[config.mk]
export PLATFORM = ihp-sg13g2
export DESIGN_NAME = hazard_ctrl
export DESIGN_NICKNAME = d
export VERILOG_FILES = /design/src/rtl/hazard_ctrl.sv
export SDC_FILE = /design/constraint.sdc
export NUM_CORES = 1
export LEC_CHECK = 0
export ABC_AREA = 1
export BUFFER_PORTS_ARGS = -buffer_cell sg13g2_buf_2
export CORE_UTILIZATION = 45
export CTS_BUF_LIST = sg13g2_buf_16
export CTS_CLUSTER_DIAMETER = 50
export DETAILED_ROUTE_END_ITERATION = 16
export GPL_ROUTABILITY_DRIVEN = 0
export PLACE_DENSITY_LB_ADDON = 0.15
export SYNTH_ARGS = -nofsm -noshare
export SYNTH_HDL_FRONTEND = slang
export SYNTH_SLANG_ARGS = --single-unit
[constraint.sdc]
create_clock -name clk -period 1.1 [get_ports clk]
set_input_delay 0.11 -clock clk [delete_from_list [all_inputs] [get_ports clk]]
set_output_delay 0.11 -clock clk [all_outputs]
set_load 0.05 [all_outputs]
[src/rtl/hazard_ctrl.sv]
// Hazard controller for the 5-stage core: EX/MEM/WB write scoreboard, forward selects,
// load-use stalls and redirect flushes. Optional perf counters under `HAZARD_CNT_EN.
module hazard_ctrl #(
   parameter int REG_AW          = 5,
   parameter int LU_STALL_CYCLES = 1
`ifdef HAZARD_CNT_EN
   ,
   parameter int CNT_W           = 32
`endif
) (
   input  logic              clk,
   input  logic              rst_n,
   input  logic              id_valid,
   input  logic [REG_AW-1:0] id_rR1,
   input  logic [REG_AW-1:0] id_rR2,
   input  logic              id_rR1_used,
   input  logic              id_rR2_used,
   input  logic              id_rf_we,
   input  logic [1:0]        id_rf_wsel,
   input  logic [REG_AW-1:0] id_wR,
   input  logic              ex_redirect,
   output logic [2:0]        rR1_forward,
   output logic [2:0]        rR2_forward,
   output logic              pc_stall,
   output logic              if_id_stall,
   output logic              if_id_flush,
   output logic              id_ex_flush,
   output logic              stall_busy
`ifdef HAZARD_CNT_EN
   ,
   output logic [CNT_W-1:0]  lu_stall_cnt,
   output logic [CNT_W-1:0]  redirect_cnt
`endif
);

   localparam int CW = (LU_STALL_CYCLES > 1) ? $clog2(LU_STALL_CYCLES) : 1;
   localparam logic [1:0] WSEL_LOAD = 2'd3;

   typedef struct packed {
      logic              vld;
      logic              we;
      logic [1:0]        wsel;
      logic [REG_AW-1:0] wr;
   } slot_t;

   typedef enum logic {RUN = 1'b0, STALL = 1'b1} state_t;

   slot_t   ex_q, mem_q, wb_q, ex_d;
   state_t  state_q, state_d;
   logic [CW-1:0] cnt_q, cnt_d;
   logic    lu_hit, lu_take;
   logic    ex1, mem1, wb1, ex2, mem2, wb2;

   function automatic logic hit(input slot_t sl, input logic [REG_AW-1:0] s,
                                input logic used, input logic v);
      return v & used & (s != '0) & sl.vld & sl.we & (sl.wr == s);
   endfunction

   // A load in EX cannot forward yet; that case is resolved by the stall, so code 0.
   function automatic logic [2:0] fwd(input logic e, input logic m, input logic w,
                                      input logic [1:0] ewsel, input logic [1:0] mwsel);
      if (e)      return (ewsel != WSEL_LOAD) ? 3'd1 : 3'd0;
      else if (m) return (mwsel == WSEL_LOAD) ? 3'd4 : 3'd2;
      else if (w) return 3'd3;
      else        return 3'd0;
   endfunction

   always_comb begin
      ex1  = hit(ex_q,  id_rR1, id_rR1_used, id_valid);
      mem1 = hit(mem_q, id_rR1, id_rR1_used, id_valid);
      wb1  = hit(wb_q,  id_rR1, id_rR1_used, id_valid);
      ex2  = hit(ex_q,  id_rR2, id_rR2_used, id_valid);
      mem2 = hit(mem_q, id_rR2, id_rR2_used, id_valid);
      wb2  = hit(wb_q,  id_rR2, id_rR2_used, id_valid);
      rR1_forward = fwd(ex1, mem1, wb1, ex_q.wsel, mem_q.wsel);
      rR2_forward = fwd(ex2, mem2, wb2, ex_q.wsel, mem_q.wsel);
      lu_hit = (ex1 | ex2) & (ex_q.wsel == WSEL_LOAD);
   end

   always_comb begin
      state_d     = state_q;
      cnt_d       = cnt_q;
      pc_stall    = 1'b0;
      if_id_stall = 1'b0;
      if_id_flush = 1'b0;
      id_ex_flush = 1'b0;
      lu_take     = 1'b0;
      if (ex_redirect) begin
         if_id_flush = 1'b1;
         id_ex_flush = 1'b1;
         state_d     = RUN;
         cnt_d       = '0;
      end else begin
         case (state_q)
            RUN: begin
               if (lu_hit) begin
                  pc_stall    = 1'b1;
                  if_id_stall = 1'b1;
                  id_ex_flush = 1'b1;
                  lu_take     = 1'b1;
                  state_d     = STALL;
                  cnt_d       = CW'(LU_STALL_CYCLES - 1);
               end
            end
            STALL: begin
               if (cnt_q != '0) begin
                  pc_stall    = 1'b1;
                  if_id_stall = 1'b1;
                  id_ex_flush = 1'b1;
                  cnt_d       = cnt_q - 1'b1;
               end else begin
                  state_d = RUN;
               end
            end
            default: state_d = RUN;
         endcase
      end
      stall_busy = (state_q == STALL);
      ex_d = id_ex_flush ? '0 : {id_valid, id_rf_we, id_rf_wsel, id_wR};
   end

   always_ff @(posedge clk or negedge rst_n) begin
      if (!rst_n) begin
         ex_q    <= '0;
         mem_q   <= '0;
         wb_q    <= '0;
         state_q <= RUN;
         cnt_q   <= '0;
      end else begin
         ex_q    <= ex_d;
         mem_q   <= ex_q;
         wb_q    <= mem_q;
         state_q <= state_d;
         cnt_q   <= cnt_d;
      end
   end

`ifdef HAZARD_CNT_EN
   logic [CNT_W-1:0] lu_cnt_q, rd_cnt_q;

   always_ff @(posedge clk or negedge rst_n) begin
      if (!rst_n) begin
         lu_cnt_q <= '0;
         rd_cnt_q <= '0;
      end else begin
         if (stall_busy | lu_take) lu_cnt_q <= lu_cnt_q + 1'b1;
         if (ex_redirect)          rd_cnt_q <= rd_cnt_q + 1'b1;
      end
   end

   assign lu_stall_cnt = lu_cnt_q;
   assign redirect_cnt = rd_cnt_q;
`endif

endmodule

* Word level (Yosys, flattened, before mapping)
Index checks and enable logic that the tools add are counted.
W data, S select, Z words.
** Cells by class
- Add/sub/neg operators :: 1
- Equal/unequal tests :: 10
- Muxes and demuxes :: 19
- Bitwise operators :: 25
- Reduce and logical (&&, ||, !) cells :: 2
** Operators with widths (count)
- $eq A5 B5 Y1 :: 6
- $and A1 B1 Y1 :: 23
- $mux W3 :: 5
- $reduce_bool A5 Y1 :: 2
- $mux W1 :: 9
- $mux W9 :: 1
- $eq A2 B2 Y1 const B :: 2
- $mux W2 :: 2
- $pmux W1 S2 :: 2
- $ne A3 B3 Y1 const B :: 1
- $ne A2 B2 Y1 const B :: 1
- $not A1 Y1 :: 1
- $or A1 B1 Y1 :: 1
- $sub A1 B1 Y1 const B :: 1
** Storage, ports and cells
- Bits in registers :: 27
- Bits of input ports :: 24
- Output and inout bits :: 11
- Word-level logic and storage cells :: 70

* Longest topological paths before layout
Gate-level depths: netlist of the first run.
- Word-level depth :: 11
- Depth in mapped cells :: 10
- Mapped depth without buffers :: 10

* Worst setup path before layout of the first run
OpenSTA, ideal clock, no wires.
- Path type :: flip-flop to output port
- Start point :: register ex_q[3] in the netlist's numbering
- End point :: output pc_stall
- Arrival time :: 1304 ps
- Required time :: 990 ps
- Path slack :: -314 ps
- Cell stages (with the launch flop) :: 9
- Buffers on the path :: 1
- Cells stage by stage :: dfrbpq_1 > xnor2_1 > nand2_1 > nor2_1 > nand3_1 > nand2_2 > nand2_2 > nor2_1 > buf_1
** On the way
- Word-level cells in the longest chain between the ends :: 7
- Elaborated cells between the ends (all ways) :: 9
- Classes of those cells :: 2 x eq/ne; 3 x mux; 4 x bitwise
** RTL lines
- from (decl) :: line 48 : slot_t ex_q, mem_q, wb_q, ex_d;
- from (signal assigned) :: line 124 : ex_q <= '0;
- from (signal assigned) :: line 130 : ex_q <= ex_d;
- $eq A5 B5 Y1 :: line 56 : return v & used & (s != '0) & sl.vld & sl.we & (sl.wr == s);
- $and A1 B1 Y1 :: line 56
- $or A1 B1 Y1 * :: line 77 : lu_hit = (ex1 | ex2) & (ex_q.wsel == WSEL_LOAD);
- $and A1 B1 Y1 * :: line 77
- $mux W1 *
- $pmux W1 S2 *
- $mux W1 *
- to (decl) :: line 24 : output logic pc_stall,
Every way passes the cells marked *; elsewhere a longest branch is shown, timed or not.

* Worst setup path after layout of the first run
- Start point :: register ex_q[2] in the netlist's numbering
- End point :: output if_id_stall
** On the way
- Word-level cells in the longest chain between the ends :: 7
- Elaborated cells between the ends (all ways) :: 9
- Classes of those cells :: 2 x eq/ne; 3 x mux; 4 x bitwise
** RTL lines
- $eq A5 B5 Y1 :: line 56
- $and A1 B1 Y1 :: line 56
- $or A1 B1 Y1 * :: line 77
- $and A1 B1 Y1 * :: line 77
- $mux W1 *
- $pmux W1 S2 * :: line 94 : case (state_q)
- $mux W1 * :: line 88 : if (ex_redirect) begin
- to (decl) :: line 25 : output logic if_id_stall,
Marks and branches as above.

==> results of run 1 <==
-- stage by stage --
step                total power [mW]  instances  hold slack, ps  instance area (um2)
floorplan                      1.438        139           193.1                 2393
global placement               1.510        177           195.4                 2716
detailed placement             1.517        177           197.0                 2716
CTS                            2.474        190           114.6                 3181
global route                   2.535        191           114.4                 3213
finish                         2.466        191           123.4                 3213
-- path summary, 6_finish.rpt --
| check | from | to | slack, ps | cells past startpoint |
|---|---|---|---|---|
| worst max-delay path | ex_q[2] | if_id_stall | -100 | 9 |
| worst min register to register | ex_q[6] | mem_q[6] | 210 | 0 |
| max in group asynchronous | rst_n | ex_q[5] | 590 | 2 |
| worst min-delay path | id_rf_we | ex_q[7] | 120 | 2 |
| worst max register to register | ex_q[2] | ex_q[4] | -30 | 11 |
| min in group asynchronous | rst_n | mem_q[1] | 220 | 1 |
-- flip-flops by register name, summed over array words and instances (netlist names) --
signal and flops:
ex_q 9, mem_q 9, stall_busy 1, wb_q 7
-- kinds of logic (layout without fill, tap and decap cells) --
| family | after synthesis | in the layout |
|---|---|---|
| AO/OA/AOI/OAI | 2 | 2 |
| XOR/XNOR | 25 | 25 |
| buffers and inverters | 9 | 61 |
| flip-flops | 26 | 26 |
| AND/OR/NAND/NOR | 77 | 77 |
-- report_power, final --
part / internal (mW) / switching (mW)
Clock: 0.670 / 0.273
Sequential: 1.33 / 0.0195
Combinational: 0.0866 / 0.0887
-- timing repair --
action / 4_1_cts / 5_1_grt
setup buffers: 5 / 2
endpoints found under the setup margin: 17 / 18
gates resized for setup: 30 / 6
pin swaps: 11 / 7
-- metal layers --
layer | wire [um] | share of wire [%] | up-vias | global-route usage [%]
Metal2 | 2593 | 58 | 445 | 15.84
Metal4 | 53 | 1.2 | 0 | 0
Metal1 | - | - | 562 | -
Metal5 | 0 | 0 | - | 0
Metal3 | 1850 | 41 | 16 | 8.825
-- synthesized netlist by cell type (all sizes together) --
cell / count / area (um2)
xor2: 15 / 217.7
and3: 1 / 12.70
nand3: 9 / 81.65
a21oi: 2 / 18.14
buf: 2 / 14.52
nand2b: 6 / 54.43
nor2: 14 / 105.2
nor3: 7 / 63.50
xnor2: 10 / 145.2
dfrbpq: 26 / 1274
nand3b: 1 / 12.70
and2: 1 / 9.072
inv: 7 / 38.10
nand2: 22 / 170.6
nor2b: 16 / 148.8
-- layout make-up --
class / instances / area [um2] / share of cell area, %
clock buffers: 5 / 226.8 / 7.058
flip-flops and latches: 26 / 1285 / 39.98
multi-input cells: 104 / 1116 / 34.73
inverters: 7 / 39.92 / 1.242
repair buffers: 46 / 529.8 / 16.49
clock inverters: 3 / 16.33 / 0.5082
==> results.md, run 1 <==
- Max cap viols: 0
- Slew Viols, Final: 0
- Tap cells: 0
- H-tree Lvls: 2
- Max-fanout violation count: 0
- Critical-path top delay cell: dfrbpq_2
- Final setup skew: 2.055 ps
- Crit Path Category: flop to primary output
- Pleak: 132.3 nW
- First-pass GRT wire length: 6998 um
- XOR/XNOR Fraction of Synth Area: 15.34%
- Die Ht: about 110 um
- Pwr/cell area: 767.6 mW/mm2
- RSZ-0062 raised after global routing: true
- Worst-margin pin slew: 220.6 ps
- Num CTS Buffers: 5
- Seq cells post-synth: 26
- Final WS setup: -102.8 ps
- DIE AREA: 0.01156 mm2
- Grt ovf: 0
- CTS sink cnt: 26
- Vias in the first global route: 1076
- Setup TNS: -785.3 ps
- Initial antenna violation count: 0
- Mean post-synth cell area: 17.02 um2
- Multiplexer area fraction after synthesis: 0%
- GRT Overall Usage: 5.952%
- Critical path required time: about 1000 ps
- Worst setup SP type: flop
- Final net count: 214
- Initial Util: roughly half
- Most frequent cells in the layout: 25 x buf_2, 20 x dfrbpq_1, 15 x xor2_1
- CTS clock-pin slew for the worst setup and hold paths: about 20 ps
- Buf/Inv on CP: 2
- Detailed Place HPWL: between 3000 and 4000 um
- Wire length per cell: 23.54 um
- Mapped Cells: 139
- Simple-gate share of the synthesized area: between 20% and 30%
- Fin crit share: 109.3%
- Min cycle time layout: 1203 ps
- Status: finished with violations
- Synthesized area: 0.002366 mm2
- Num rows: 18
- Routed vias/inst: 5.356
- Crit path cell chain: xnor2_1 > nand2_2 > nor2_2 > nand3_1 > buf_4 > nand2_2 > nand2_2 > nor2_2 > buf_8
- CP Max Fanout: 4
- Final-report setup violation count: 17
- Syn nets: between 150 and 200
- Compound-Gate Fraction of Synth Area: less than 1%
- WL final: ~4500 um
- Fmax: 0.8314 GHz
- Distinct cells, synth: 18
- Post-synthesis sequential area ratio: 53.83%
- Port Buffers: 34
- Worst rel slew slack: 91.20%
- Largest net degree at the start of global routing: 9
- Iter 0 DRT Violations: 43
- Hold crit path type: input pin to flop
- Crit. End Element: primary output
- Fraction of layout cells with a size suffix above 1: ~37%
- Final Hold Fails: 0
- Clk root buf: buf_16
- Largest family of logic cells by synthesized area: simple AND/OR/NAND/NOR gates
- Maximum vdd ir drop: between 7 and 8 mV
- Fillers: 241
- Delay-heaviest family, CP: simple AND/OR/NAND/NOR gates
- CP most frequent cell: nand2_2
- Die Wd: 107.5 um
- # IOs: 35
- Pre-antenna DRT Iters: 4
- Clock insertion delay at the later pin of the skew report: between 100 and 150 ps
- Data arrival, critical path: 1090 ps
- Hold buffer count at CTS: 0
- Via Count: 1023
- Failing checks: negative setup slack
- Synthesis Warnings: 1
- Peak per-stage delay on the critical path: roughly 190 ps
- Dpl ws: -39.46 ps
- Clock buffer depth: 2
- Final core occ: 65.59%
- Diode count: 0
- CTS tree: built
- Area growth syn-to-layout: 35.81%
- CORE AREA: 0.004899 mm2
- # DRC: 0
- Commonest non-fill, non-tap cell in the layout: buf_2
- Post-route ant nets: 0
(Power assumes the default switching activity.)
==> inputs of run 2 (changes only) <==
Settings changed: GPL_ROUTABILITY_DRIVEN 0 to not set, PLACE_DENSITY_LB_ADDON 0.15 to 0.08.
==> run 2 against run 1 <==
  * Clock-buffer cell count stayed put
  * Worst hold slack gained 0.59 ps
  * Critical endpoint is now rR2_forward[1]
  * Utilization rose by 2.1 points
  * The run still ends with negative setup slack unresolved
  * Critical path depth grew 1
  * Die area is the same
  * Combinational power rose by 4%
  * Largest power group unchanged
  * Non-clock buffer count rose by 5
  * Maximum frequency down 1.8%
==> results.md, run 2 (same netlist as run 1, synthesis figures left out) <==
- H-tree Lvls: 2 (unchanged)
- Max Used Layer: Metal4 (unchanged)
- RR Endpoint: ex_q[5] (was ex_q[4])
- Power share of the clock group: 38.0% (was 38.2%)
- Hold buffer count at CTS: 0 (unchanged)
- P_int: 2.093 mW (was 2.086 mW)
- Clock insertion delay at the later pin of the skew report: 130 ps (was 140 ps)
- Most frequent cells in the layout: 26 x buf_2, 17 x dfrbpq_1, 15 x xor2_1 (was 25 x buf_2, 20 x dfrbpq_1, 15 x xor2_1)
- Reg2Reg Setup Slack: -50 ps (was -30 ps)
- Worst rel slew slack: 91.44% (was 91.20%)
- Wire length per cell: 22.99 um (was 23.54 um)
- CP most frequent cell: nand2_2 (unchanged)
- Fillers: 237 (was 241)
- Hold EP: ex_q[3] (was ex_q[7])
- Routed vias/inst: 5.051 (was 5.356)
- Status: finished with violations (unchanged)
- Hold crit path type: input pin to flop (unchanged)
- Initial antenna violation count: 0 (unchanged)
- CTS tree: built (unchanged)
- Min cycle time layout: 1225 ps (was 1203 ps)
- Metal2 Routed Length: 2662 um (was 2593 um)
- Logic pwr share: 7.4% (was 7.1%)
- Final WS setup: -125.2 ps (was -102.8 ps)
- Tap cells: 0 (unchanged)
- # DRC: 0 (unchanged)
- Clock buffer depth: 2 (unchanged)
- CTS sink cnt: 26 (unchanged)
- Pwr/cell area: 744.9 mW/mm2 (was 767.6 mW/mm2)
- WL final: 4506 um (was 4497 um)
- Port Buffers: 34 (unchanged)
- Sw Ratio: 15.34% (was 15.44%)
- Die Wd: 107.5 um (unchanged)
- Grt ovf: 0 (unchanged)
- Reg2reg path depth: 12 (was 11)
- P_sw: 0.3791 mW (was 0.3808 mW)
- Peak per-stage delay on the critical path: 190 ps (about the same)
- Worst reg2reg startpoint: ex_q[2] (unchanged)
- Worst setup SP type: flop (unchanged)
- Slew Viols, Final: 0 (unchanged)
- Final net count: 219 (was 214)
- DIE AREA: 0.01156 mm2 (unchanged)
- Largest net degree at the start of global routing: 9 (unchanged)
- Post-route ant nets: 0 (unchanged)
- CORE AREA: 0.004899 mm2 (unchanged)
- Worst setup path startpoint: ex_q[2] (unchanged)
- Placed cell area: 0.002723 mm2 (was 0.002716 mm2)
- Vias in the first global route: 1050 (was 1076)
- First-pass GRT wire length: 6782 um (was 6998 um)
- Data arrival, critical path: 1120 ps (was 1090 ps)
- CTS clock-pin slew for the worst setup and hold paths: 20 ps (about the same)
- Area growth syn-to-layout: 40.26% (was 35.81%)
- Diode count: 0 (unchanged)
- Largest registers: ex_q: 9 flops, mem_q: 9 flops, wb_q: 7 flops (unchanged)
- Iter 0 DRT Violations: 23 (was 43)
- Final-report setup violation count: 17 (unchanged)
- Clk root buf: buf_16 (unchanged)
- WL Metal4: 24 um (was 53 um)
- Multi-input gate area: 0.001134 mm2 (was 0.001116 mm2)
- Num rows: 18 (unchanged)
- Final Hold Fails: 0 (unchanged)
- Placer congestion estimate: around 0.51
- Failing checks: negative setup slack (unchanged)
- WL Metal3: 1819 um (was 1850 um)
- # IOs: 35 (unchanged)
- Setup TNS: -902.9 ps (was -785.3 ps)
- Fraction of layout cells with a size suffix above 1: 40.82% (was 37.17%)
- Hold path cells: 2 (unchanged)
- Via Count: 990 (was 1023)
- CP Max Fanout: 3 (was 4)
- Fin crit share: 111.4% (was 109.3%)
- Critical-path top delay cell: dfrbpq_2 (unchanged)
- Pre-antenna DRT Iters: 3 (was 4)
- Reg power frac: 54.7% (about the same)
- Min-delay src: id_wR[3] (was id_rf_we)
- Maximum vdd ir drop: 6.616 mV (was 7.966 mV)
- Detailed Place HPWL: 3519 um (was 3510 um)
- GRT Overall Usage: 5.693% (was 5.952%)
- Max-fanout violation count: 0 (unchanged)
- Max cap viols: 0 (unchanged)
- Commonest non-fill, non-tap cell in the layout: buf_2 (unchanged)
- Die Ht: 107.5 um (unchanged)
- Reg area: 0.001290 mm2 (was 0.001285 mm2)
- Fmax: 0.8162 GHz (was 0.8314 GHz)
- RSZ-0062 raised after global routing: true (unchanged)
- Final setup skew: 0.9959 ps (was 2.055 ps)
- Crit Path Category: flop to primary output (unchanged)
- Num CTS Buffers: 5 (unchanged)
- Final core occ: 67.74% (was 65.59%)
- Crit path cell chain: xnor2_1 > nand2_2 > nor2_2 > nand3_1 > buf_4 > buf_1 > nor2b_2 > nand2_2 > nand2_2 > buf_8 (was xnor2_1 > nand2_2 > nor2_2 > nand3_1 > buf_4 > nand2_2 > nand2_2 > nor2_2 > buf_8)
- Final instance area: 0.003319 mm2 (was 0.003213 mm2)
- Crit. End Element: primary output (unchanged)
- Worst-margin pin slew: 214.6 ps (was 220.6 ps)
- Pleak: 127.2 nW (was 132.3 nW)
- Initial Util: 48.30% (unchanged)
- Critical path required time: 990 ps (about the same)
==> run 2: cell count changes in the layout (fill, tap and decap cells not counted), sizes merged <==
cell	before	now
buf	51	56
==> run 2: worst max path at each step <==
stage          slack, ps              to
2_1_floorplan        -30        pc_stall
3_3_place_gp           2     if_id_stall
3_5_place_dp         -30        pc_stall
4_1_cts              -70        pc_stall
5_1_grt             -190     if_id_stall
6_report            -130  rR2_forward[1]
==> run 2: routing by layer <==
metal | global-route usage [%] | vias to the layer above
Metal1 | - | 565
Metal2 | 15.67 | 418
Metal3 | 8.047 | 7
Metal4 | 0 | 0
Metal5 | 0 | -
==> run 2: per-stage QoR <==
stage	instances	total power, mW	worst slack (ps)	hold slack [ps]
after floorplan	139	1.438	-31.36	193.1
after global placement	178	1.512	1.734	195.5
after detailed placement	178	1.517	-34.53	197.2
after CTS	193	2.478	-69.20	118.6
after global routing	196	2.537	-188.6	120.5
final	196	2.472	-125.2	124.0
==> run 2: repair_timing <==
action	CTS	global route
setup buffers	7	5
pin swaps	5	6
setup endpoints to repair	17	18
resized for setup	37	12
==> run 2: power by group through the flow <==
stage          sequential [mW]  combinational [mW]  clock [mW]
2_1_floorplan             1.35              0.0872           0
3_3_place_gp              1.35               0.158           0
3_5_place_dp              1.35               0.162           0
4_1_cts                   1.35               0.177       0.951
5_1_grt                   1.35               0.200       0.983
6_report                  1.35               0.182       0.939
==> run 2: layout make-up <==
type                    count  area share (%)
multi-input cells         104           34.17
clock buffers               5           6.834
repair buffers             51           18.43
flip-flops and latches     26           38.87
clock inverters             3          0.4921
inverters                   7           1.203
==> run 2: critical path, delay by kind of cell, from the launching register on <==
family / cells / cell delay (ps)
DFF: 1 / 190
buffers and inverters: 3 / 260
and+or+nand+nor: 6 / 390
xor gates and xnor gates: 1 / 130
==> inputs of run 3 (changes only) <==
Settings changed: CTS_BUF_LIST sg13g2_buf_16 to not set.
==> run 3 against run 2 <==
  * The flow still finishes with violations (negative setup slack)
  * Die area is the same
  * Clock-buffer cell count grew 1
  * Flip-flop and latch count is the same
  * Utilization shrank 2.5 points
  * Cell count shrank 1.0%
  * Sequential power is essentially flat
  * Clock power shrank 60%
  * Final area shrank 3.7%
  * Power shrank 23%
==> results.md, run 3 (same netlist as run 1, synthesis figures left out) <==
- Clock insertion delay at the later pin of the skew report: 190 ps (was 130 ps)
- Initial Util: 48.30% (unchanged)
- Reg2reg path depth: 12 (unchanged)
- Status: finished with violations (unchanged)
- Grt ovf: 0 (unchanged)
- Critical-path top delay cell: dfrbpq_2 (unchanged)
- Worst setup SP type: flop (unchanged)
- Logic pwr share: 9.9% (was 7.4%)
- Min-delay src: id_wR[3] (unchanged)
- Die Wd: 107.5 um (unchanged)
- GRT Metal3 Usage: 8.177% (was 8.047%)
- # DRC: 0 (unchanged)
- P_int: 1.605 mW (was 2.093 mW)
- Hold crit path type: input pin to flop (unchanged)
- Maximum vdd ir drop: 4.702 mV (was 6.616 mV)
- Final Hold Fails: 0 (unchanged)
- Routed vias/inst: 5.098 (was 5.051)
- Buf/Inv on CP: 2 (was 3)
- Post-route ant nets: 0 (unchanged)
- WL Metal3: 1811 um (was 1819 um)
- Max-fanout violation count: 0 (unchanged)
- Tap cells: 0 (unchanged)
- # IOs: 35 (unchanged)
- Clock buffer depth: 2 (unchanged)
- RR Endpoint: ex_q[4] (was ex_q[5])
- CORE AREA: 0.004899 mm2 (unchanged)
- Largest net degree at the start of global routing: 9 (unchanged)
- Worst rel slew slack: 91.19% (was 91.44%)
- CP Max Fanout: 3 (unchanged)
- GRT Overall Usage: 5.749% (was 5.693%)
- Hold path cells: 2 (unchanged)
- WL Metal4: 28 um (was 24 um)
- Final-report setup violation count: 18 (was 17)
- Vias in the first global route: 1062 (was 1050)
- Metal2 Routed Length: 2662 um (unchanged)
- Placed cell area: 0.002723 mm2 (unchanged)
- Hold EP: ex_q[3] (unchanged)
- Commonest non-fill, non-tap cell in the layout: buf_2 (unchanged)
- Sw Ratio: 16.08% (was 15.34%)
- CTS clock-pin slew for the worst setup and hold paths: 50 ps (was 20 ps)
- Reg power frac: 70.2% (was 54.7%)
- Worst-margin pin slew: 220.9 ps (was 214.6 ps)
- Pre-antenna DRT Iters: 4 (was 3)
- Crit Path Category: flop to primary output (unchanged)
- First-pass GRT wire length: 6832 um (was 6782 um)
- Pwr/cell area: 598.4 mW/mm2 (was 744.9 mW/mm2)
- Diode count: 0 (unchanged)
- Max cap viols: 0 (unchanged)
- CTS sink cnt: 26 (unchanged)
- Num CTS Buffers: 5 (unchanged)
- Fmax: 0.7719 GHz (was 0.8162 GHz)
- CTS tree: built (unchanged)
- Power share of the clock group: 19.9% (was 38.0%)
- Clk root buf: buf_4 (was buf_16)
- Min cycle time layout: 1295 ps (was 1225 ps)
- Critical path required time: 990 ps (about the same)
- Detailed Place HPWL: 3519 um (unchanged)
- Final setup skew: 3.963 ps (was 0.9959 ps)
- Failing checks: negative setup slack (unchanged)
- Reg area: 0.001290 mm2 (unchanged)
- Crit path cell chain: xnor2_1 > nand2_2 > nor2_2 > nand3_1 > buf_4 > nand2_2 > nand2_2 > nor2_2 > buf_8 (was xnor2_1 > nand2_2 > nor2_2 > nand3_1 > buf_4 > buf_1 > nor2b_2 > nand2_2 > nand2_2 > buf_8)
- Worst reg2reg startpoint: ex_q[2] (unchanged)
- Slew Viols, Final: 0 (unchanged)
- Most used routing layer: Metal2 (unchanged)
- H-tree Lvls: 2 (unchanged)
- Hold buffer count at CTS: 0 (unchanged)
- Peak per-stage delay on the critical path: 200 ps (was 190 ps)
- RSZ-0062 raised after global routing: true (unchanged)
- CP most frequent cell: nand2_2 (unchanged)
- Crit. End Element: primary output (unchanged)
- Area growth syn-to-layout: 35.12% (was 40.26%)
- Largest registers: ex_q: 9 flops, mem_q: 9 flops, wb_q: 7 flops (unchanged)
- Fraction of layout cells with a size suffix above 1: 42.78% (was 40.82%)
- Wire length per cell: 23.21 um (was 22.99 um)
- Dpl ws: -34.53 ps (unchanged)
- Die Ht: 107.5 um (unchanged)
- WL final: 4503 um (was 4506 um)
- Metal2 Use GR: 15.76% (was 15.67%)
- Port Buffers: 34 (unchanged)
- Final net count: 217 (was 219)
- DIE AREA: 0.01156 mm2 (unchanged)
- Reg2Reg Setup Slack: -70 ps (was -50 ps)
- Data arrival, critical path: 1190 ps (was 1120 ps)
- Multi-input gate area: 0.001143 mm2 (was 0.001134 mm2)
- Most frequent cells in the layout: 25 x buf_2, 17 x dfrbpq_1, 15 x xor2_1 (was 26 x buf_2, 17 x dfrbpq_1, 15 x xor2_1)
- Placer congestion estimate: 0.5123 (unchanged)
- Worst hold margin: 62.06 ps (was 124.0 ps)
- Final instance area: 0.003197 mm2 (was 0.003319 mm2)
- Via Count: 989 (was 990)
- Delay-heaviest family, CP: simple AND/OR/NAND/NOR gates (unchanged)
- Metal4 Usage GRT: 0% (unchanged)
- Initial antenna violation count: 0 (unchanged)
- Num rows: 18 (unchanged)
- P_sw: 0.3075 mW (was 0.3791 mW)
- Fin crit share: 117.8% (was 111.4%)
- Fillers: 250 (was 237)
- Iter 0 DRT Violations: 36 (was 23)
- Pleak: 129.7 nW (was 127.2 nW)
- Final WS setup: -195.4 ps (was -125.2 ps)
==> run 3: cell types whose count changed in the layout (fill, tap and decap cells not counted), sizes merged <==
cell and change:
inv -1, buf -1
==> run 3: per-layer routing <==
layer | vias to the layer above | part of all wire [%]
Metal5 | - | 0
Metal4 | 0 | 0.62
Metal3 | 5 | 40
Metal2 | 417 | 59
Metal1 | 567 | -
==> run 3: area by class of cell <==
type | count | share of cell area [%]
clock inverters | 2 | 0.3405
clock buffers | 6 | 2.497
multi-input cells | 104 | 35.75
flip-flops and latches | 26 | 40.35
repair buffers | 49 | 19.81
inverters | 7 | 1.249
==> run 3: worst reg2reg max path, stage by stage (launching register included) <==
cell and delay, ps:
dfrbpq_2 200, xnor2_1 130, nand2_2 80, nor2_2 70, nand3_1 80, buf_4 100, nand2_2 40, nand2_2 50
buf_1 80, nand2_2 50, buf_8 80, buf_16 70, nor2b_2 30
==> run 3: worst max path at each step <==
| stage | startpoint | end | slack (ps) | cells after the start |
|---|---|---|---|---|
| after global placement | id_rR1[1] | if_id_stall | 2 | 9 |
| after CTS | ex_q[0] | pc_stall | -140 | 9 |
| after global routing | ex_q[2] | if_id_stall | -280 | 9 |
| after detailed placement | id_rR1[1] | pc_stall | -30 | 9 |
| final | ex_q[2] | if_id_stall | -200 | 9 |
| after floorplan | ex_q[1] | pc_stall | -30 | 8 |
==> run 3: power by group through the flow <==
stage / Sequential, mW / Combinational [mW] / Clock [mW]
after CTS: 1.34 / 0.174 / 0.395
after global placement: 1.35 / 0.158 / 0
after floorplan: 1.35 / 0.0872 / 0
after detailed placement: 1.35 / 0.162 / 0
after global routing: 1.35 / 0.207 / 0.430
final: 1.34 / 0.189 / 0.380
==> run 3: per-stage QoR <==
step	util, %	std cells	total power [mW]	TNS, ps
floorplan	-	139	1.438	-31.36
global placement	55.59	178	1.512	0
detailed placement	55.59	178	1.517	-234.6
finish	65.26	194	1.913	-2003
global route	65.26	194	1.982	-3305
CTS	62.33	191	1.911	-1166
==> run 3: timing repair <==
action                     in CTS  in global routing
resized for setup              34                 21
setup buffers                   5                  4
setup endpoints to repair      17                 18
pin swaps                       7                 10
